File: src/rtl/mips_cp0_timer.sv
// CP0 for the P7 MIPS pipeline: SR/Cause/EPC/PrID, exception/interrupt request
// generation and a prescaled Count/Compare timer that feeds one interrupt line.
module mips_cp0_timer #(
  parameter int          NUM_HWINT     = 6,
  parameter int          TIMER_LINE    = 5,
  parameter int          PRESCALE_LOG2 = 0,
  parameter logic [31:0] PRID_VAL      = 32'h23371323
) (
  input  logic                 clk,
  input  logic                 reset,
  input  logic [4:0]           rd_addr,
  input  logic [4:0]           wr_addr,
  input  logic [31:0]          wr_data,
  input  logic                 wr_en,
  input  logic [31:0]          pc,
  input  logic                 bd,
  input  logic                 exc_valid,
  input  logic [4:0]           exc_code,
  input  logic [NUM_HWINT-1:0] hw_int,
  input  logic                 exl_clr,
  output logic                 req,
  output logic [31:0]          epc_out,
  output logic [31:0]          rd_data,
  output logic                 timer_irq
);

  localparam logic [7:0] PRESC_MAX = 8'((32'd1 << PRESCALE_LOG2) - 32'd1);

  logic [31:0]          sr_q, sr_d, cause_q, cause_d, epc_q, epc_d;
  logic [31:0]          count_q, count_d, compare_q, compare_d;
  logic [7:0]           presc_q, presc_d;
  logic                 timer_irq_q, timer_irq_d;
  logic [NUM_HWINT-1:0] pend;
  logic                 int_req, exc_req, wrap, count_wr, cmp_wr;
  logic [31:0]          epc_next, count_inc;

  always_comb begin
    pend             = hw_int;
    pend[TIMER_LINE] = hw_int[TIMER_LINE] | timer_irq_q;
  end

  assign int_req   = (|(pend & sr_q[10 +: NUM_HWINT])) & ~sr_q[1] & sr_q[0];
  assign exc_req   = exc_valid & ~sr_q[1];
  assign req       = int_req | exc_req;
  assign epc_next  = bd ? (pc - 32'd4) : pc;
  assign epc_out   = req ? epc_next : epc_q;
  assign timer_irq = timer_irq_q;

  // A taken request swallows any mtc0 issued alongside it.
  assign count_wr  = ~req & wr_en & (wr_addr == 5'd9);
  assign cmp_wr    = ~req & wr_en & (wr_addr == 5'd11);
  assign wrap      = (presc_q == PRESC_MAX);
  assign count_inc = count_q + 32'd1;

  always_comb begin
    sr_d    = sr_q;
    epc_d   = epc_q;
    cause_d = cause_q;
    if (req) begin
      sr_d[1]       = 1'b1;
      epc_d         = epc_next;
      cause_d[31]   = bd;
      cause_d[6:2]  = int_req ? 5'd0 : exc_code;
    end else begin
      if (wr_en && wr_addr == 5'd12) sr_d  = wr_data;
      if (wr_en && wr_addr == 5'd14) epc_d = {wr_data[31:2], 2'b00};
      if (exl_clr)                   sr_d[1] = 1'b0;
    end
    cause_d[10 +: NUM_HWINT] = pend;
    cause_d[30]              = timer_irq_q;
  end

  // Timer keeps running regardless of EXL; a Count write restarts the prescaler
  // and never raises the interrupt by itself.
  always_comb begin
    count_d     = count_q;
    compare_d   = compare_q;
    presc_d     = wrap ? 8'd0 : presc_q + 8'd1;
    timer_irq_d = timer_irq_q;
    if (count_wr) begin
      count_d = wr_data;
      presc_d = 8'd0;
    end else if (wrap) begin
      count_d = count_inc;
      if (count_inc == compare_q) timer_irq_d = 1'b1;
    end
    if (cmp_wr) begin
      compare_d   = wr_data;
      timer_irq_d = 1'b0;
    end
  end

  always_ff @(posedge clk or posedge reset) begin
    if (reset) begin
      sr_q        <= '0;
      cause_q     <= '0;
      epc_q       <= '0;
      count_q     <= '0;
      compare_q   <= 32'hFFFF_FFFF;
      presc_q     <= '0;
      timer_irq_q <= 1'b0;
    end else begin
      sr_q        <= sr_d;
      cause_q     <= cause_d;
      epc_q       <= epc_d;
      count_q     <= count_d;
      compare_q   <= compare_d;
      presc_q     <= presc_d;
      timer_irq_q <= timer_irq_d;
    end
  end

  always_comb begin
    case (rd_addr)
      5'd9:    rd_data = count_q;
      5'd11:   rd_data = compare_q;
      5'd12:   rd_data = sr_q;
      5'd13:   rd_data = cause_q;
      5'd14:   rd_data = epc_out;
      5'd15:   rd_data = PRID_VAL;
      default: rd_data = 32'd0;
    endcase
  end

endmodule
File: config.mk
export PLATFORM = asap7
export DESIGN_NAME = mips_cp0_timer
export DESIGN_NICKNAME = d
export VERILOG_FILES = /design/src/rtl/mips_cp0_timer.sv
export SDC_FILE = /design/constraint.sdc
export NUM_CORES = 1
export LEC_CHECK = 0
export ABC_AREA = 0
export BUFFER_PORTS_ARGS = -buffer_cell BUFx4_ASAP7_75t_R
export CORE_MARGIN = 1
export CORE_UTILIZATION = 35
export CORNER = BC
export CTS_CLUSTER_DIAMETER = 5
export DETAILED_ROUTE_END_ITERATION = 12
export SYNTH_ARGS = -nofsm -noshare
export SYNTH_HDL_FRONTEND = slang
export SYNTH_SLANG_ARGS = --single-unit
File: constraint.sdc
# times in ps, capacitances in fF
create_clock -name clk -period 972 [get_ports clk]
set_input_delay 194.4 -clock clk [delete_from_list [all_inputs] [get_ports clk]]
set_output_delay 194.4 -clock clk [all_outputs]
set_load 10 [all_outputs]
==> out/metrics.csv <==
stage,metric,value,unit
finish,nets,1413,
logic_synthesis,synth-async-reset-ratio,100,%
worst_setup_path,end_kind,output port,
timing,period_minus_slack,701,ps
placement,placed_area,172,sq um
run_status,status,"complete, no violations",
pwr,swShare,39.9,%
global_routing,grt-ovfl-total,0,
logic_synthesis,ys_warn_count,1,
floorplanning,fp.dieW,22.8,um
placement,place_congestion,0.615,
worst_setup_path,critPathSlowestCell,BUFx3,
finish,fillers,2164,
logic_synthesis,avgSynthCellArea,0.141,sq um
global_routing,grt_pass1_vias,10300,
placement,pre_cts_ws,282,ps
floorplanning,fp-row-count,76,
timing,skew,4.99,ps
timing,fin_hold_ws,40.7,ps
finish,layout.cells.non_filler,1487,
routing,dr.pass1.iters,4,
clocking,path_clk_slew,12,ps
routing,routed_wl,4260,um
timing,fmax,1.43,GHz
placement,placed_cells,1455,
finish,syn2layout_area_growth,17.5,%
clocking,clkSinkCount,150,
worst_setup_path,crit_type,primary input to output port,
placement,hpwlAfterDp,3140,um
worst_setup_path,crit_path_start_kind,primary input,
worst_setup_path,crit_path_max_incr_delay,63,ps
finish,antennaDiodeCount,0,
clocking,ctsHtreeMaxLevel,4,
logic_synthesis,ys_seq_elements,150,
global_routing,grt_pass1_wl,6230,um
timing,max_slew_margin,17.9,%
logic_synthesis,synth_cells,1074,
worst_setup_path,crit_path_frequent_cell,BUFx4,
timing,setup-tns-final,0,ps
pwr,irDropWorstVdd,2.33,mV
pwr,internal_power,0.793,mW
floorplanning,die_y,22.8,um
timing,layout_setup_ws,271,ps
logic_synthesis,netlist_area,151,sq um
floorplanning,core,426,sq um
placement,portBuffers,156,
clocking,clock-root-buffer,BUFx4,
worst_setup_path,critical_path.max_fanout,71,
clocking,postCtsSetupRepairBufs,0,
timing,slew_violations,0,
timing,period_share,72.2,%
finish,drive_above_1_share,37.8,%
timing,setup_viol,0,
flow_run,drv_cap,0,
worst_setup_path,r2r_setup_slack,506,ps
finish,multiInputGateArea,85.8,sq um
logic_synthesis,yosysSeqAreaShare,37.6,%
worst_setup_path,cp.required,778,ps
clocking,insertion_delay,66,ps
finish,final_cell_area,178,sq um
clocking,cts_buffer_depth,2,
routing,ant_nets,0,
floorplanning,start_util,35.5,%
global_routing,grt_use_total,9.89,%
floorplanning,die_area,519,sq um
finish,regArea,56.9,sq um
clocking,cts_hold_buf,0,
pwr,cellLeakagePower,101,nW
logic_synthesis,ys_types,40,
floorplanning,io_pins,157,
pwr,power_frac_comb,50.5,%
logic_synthesis,synth_ff_type,DFFASRHQNx1,
worst_setup_path,cp.arrival,507,ps
clocking,cts.repair.resized,0,
pwr,seq_power_share,31.8,%
routing,avgViaCountPerCell,8.04,
clocking,cts_tree,done,
clocking,numCtsBuffers,17,
routing,drt_iter0_markers,285,
timing,final-hold-violation-count,0,
worst_setup_path,path_cells,BUFx4 > INVx1 > AOI21x1 > OR5x1 > NAND2x2 > BUFx3 > AND2x2 > OR3x1 > AO21x1 > BUFx4,
routing,post-route-drc-count,0,
pwr,p_per_area,7430,nW/um^2
global_routing,grt_start_max_net_pins,88,
timing,rsz0062_at_grt,no,
hold_path,hp-class,flop to flop,
pwr,p_sw,0.527,mW
routing,vias,11900,
routing,routedWlPerCell,2.87,um
pwr,clockPowerShare,17.7,%
timing,tightest_slew,263,ps
==> sequential cells by signal, summed over array words and instances (netlist names) <==
name,count
cause_q,13
compare_q,32
count_q,32
epc_q,32
presc_q,8
sr_q,32
timer_irq,1
==> through the flow <==
step	util, %	power (mW)
floorplan	-	0.973
global placement	40.5	1.09
detailed placement	40.5	1.09
CTS	41.7	1.32
global route	41.7	1.36
finish	41.7	1.32
==> power by group through the flow <==
stage                     combinational (mW)  sequential (mW)  clock (mW)
final                                  0.667            0.420       0.233
after global routing                   0.690            0.425       0.241
after CTS                              0.668            0.419       0.234
after detailed placement               0.667            0.423           0
after global placement                 0.664            0.424           0
after floorplan                        0.579            0.395           0
==> synthesized netlist by cell type, types with 3 or more instances <==
library cell	n	area share, %
AND3x1	37	2.1
OR5x1	12	0.93
OA31x2	5	0.72
OAI21x1	40	3.1
OR3x1	52	3.0
BUFx2	66	3.2
XNOR2x2	50	5.3
AO221x1	3	0.29
DFFASRHQNx1	150	38
BUFx3	11	0.64
AND2x2	42	2.4
AND4x1	9	0.61
OR2x2	25	1.4
OA21x2	89	6.0
OA222x2	31	3.6
AO21x1	86	5.0
NOR2x1	36	2.1
OR4x1	39	2.6
INVx1	49	1.4
AO22x1	3	0.26
XOR2x2	31	3.3
NAND3x1	5	0.53
AOI21x1	33	2.5
AND5x1	6	0.46
OA211x2	24	1.9
NOR3x1	5	0.53
NAND2x1	117	6.8
==> cell usage in the layout, fill, tap and decap left out, types with 16 or more instances in the layout <==
master       instances
NOR2x1              36
BUFx4              157
XNOR2x2             50
OR2x2               25
BUFx10              16
XOR2x2              31
TIEHIx1            150
OR4x1               39
AND3x1              37
OA211x2             24
AND2x2              42
DFFASRHQNx1        150
NAND2x1            116
OAI21x1             40
AOI21x1             33
OA21x2              89
AO21x1              86
OR3x1               52
INVx1               48
OA222x2             31
==> path summary, 6_finish.rpt <==
path,startpoint,end,depth (start not counted)
worst min register to register,sr_q[5],sr_q[5],1
worst max register to register,sr_q[1],compare_q[11],7
worst max-delay path,hw_int[5],rd_data[1],10
min in group asynchronous,reset,sr_q[2],2
worst min-delay path,sr_q[5],sr_q[5],1
max in group asynchronous,reset,compare_q[31],3
==> worst max-delay path: cells and delay by family <==
| family | cells | cell delay, ps |
|---|---|---|
| buf+inv | 4 | 115 |
| simple gates | 4 | 128 |
| compound gates | 2 | 26 |
==> metal layers <==
metal	global-route usage (%)	up-vias	routed length (um)
M5	2.30	2	122
M3	18.7	829	1980
M6	0	2	0
M7	0	-	0
M1	-	4161	-
M2	24.2	6826	1680
M4	3.41	129	476
==> cells by family (layout without fill, tap and decap cells) <==
| group | count (synthesis) | after routing | share of synthesized area (%) |
|---|---|---|---|
| DFF | 150 | 150 | 37.6 |
| other | 1 | 150 | 0.0290 |
| and+or+nand+nor | 391 | 391 | 24.1 |
| buffers and inverters | 130 | 242 | 5.55 |
| xor gates and xnor gates | 81 | 81 | 8.60 |
| AOI/OAI and AO/OA | 321 | 321 | 24.1 |
==> final cells by class <==
class	instances	area share (%)
sequential	150	32.0
tap	152	2.50
inverter	50	1.26
clock inverter	9	0.427
timing repair buffer	160	9.20
multi-input combinational	793	48.4
tie	150	3.70
clock buffer	23	2.53
(Power assumes the default switching activity.)
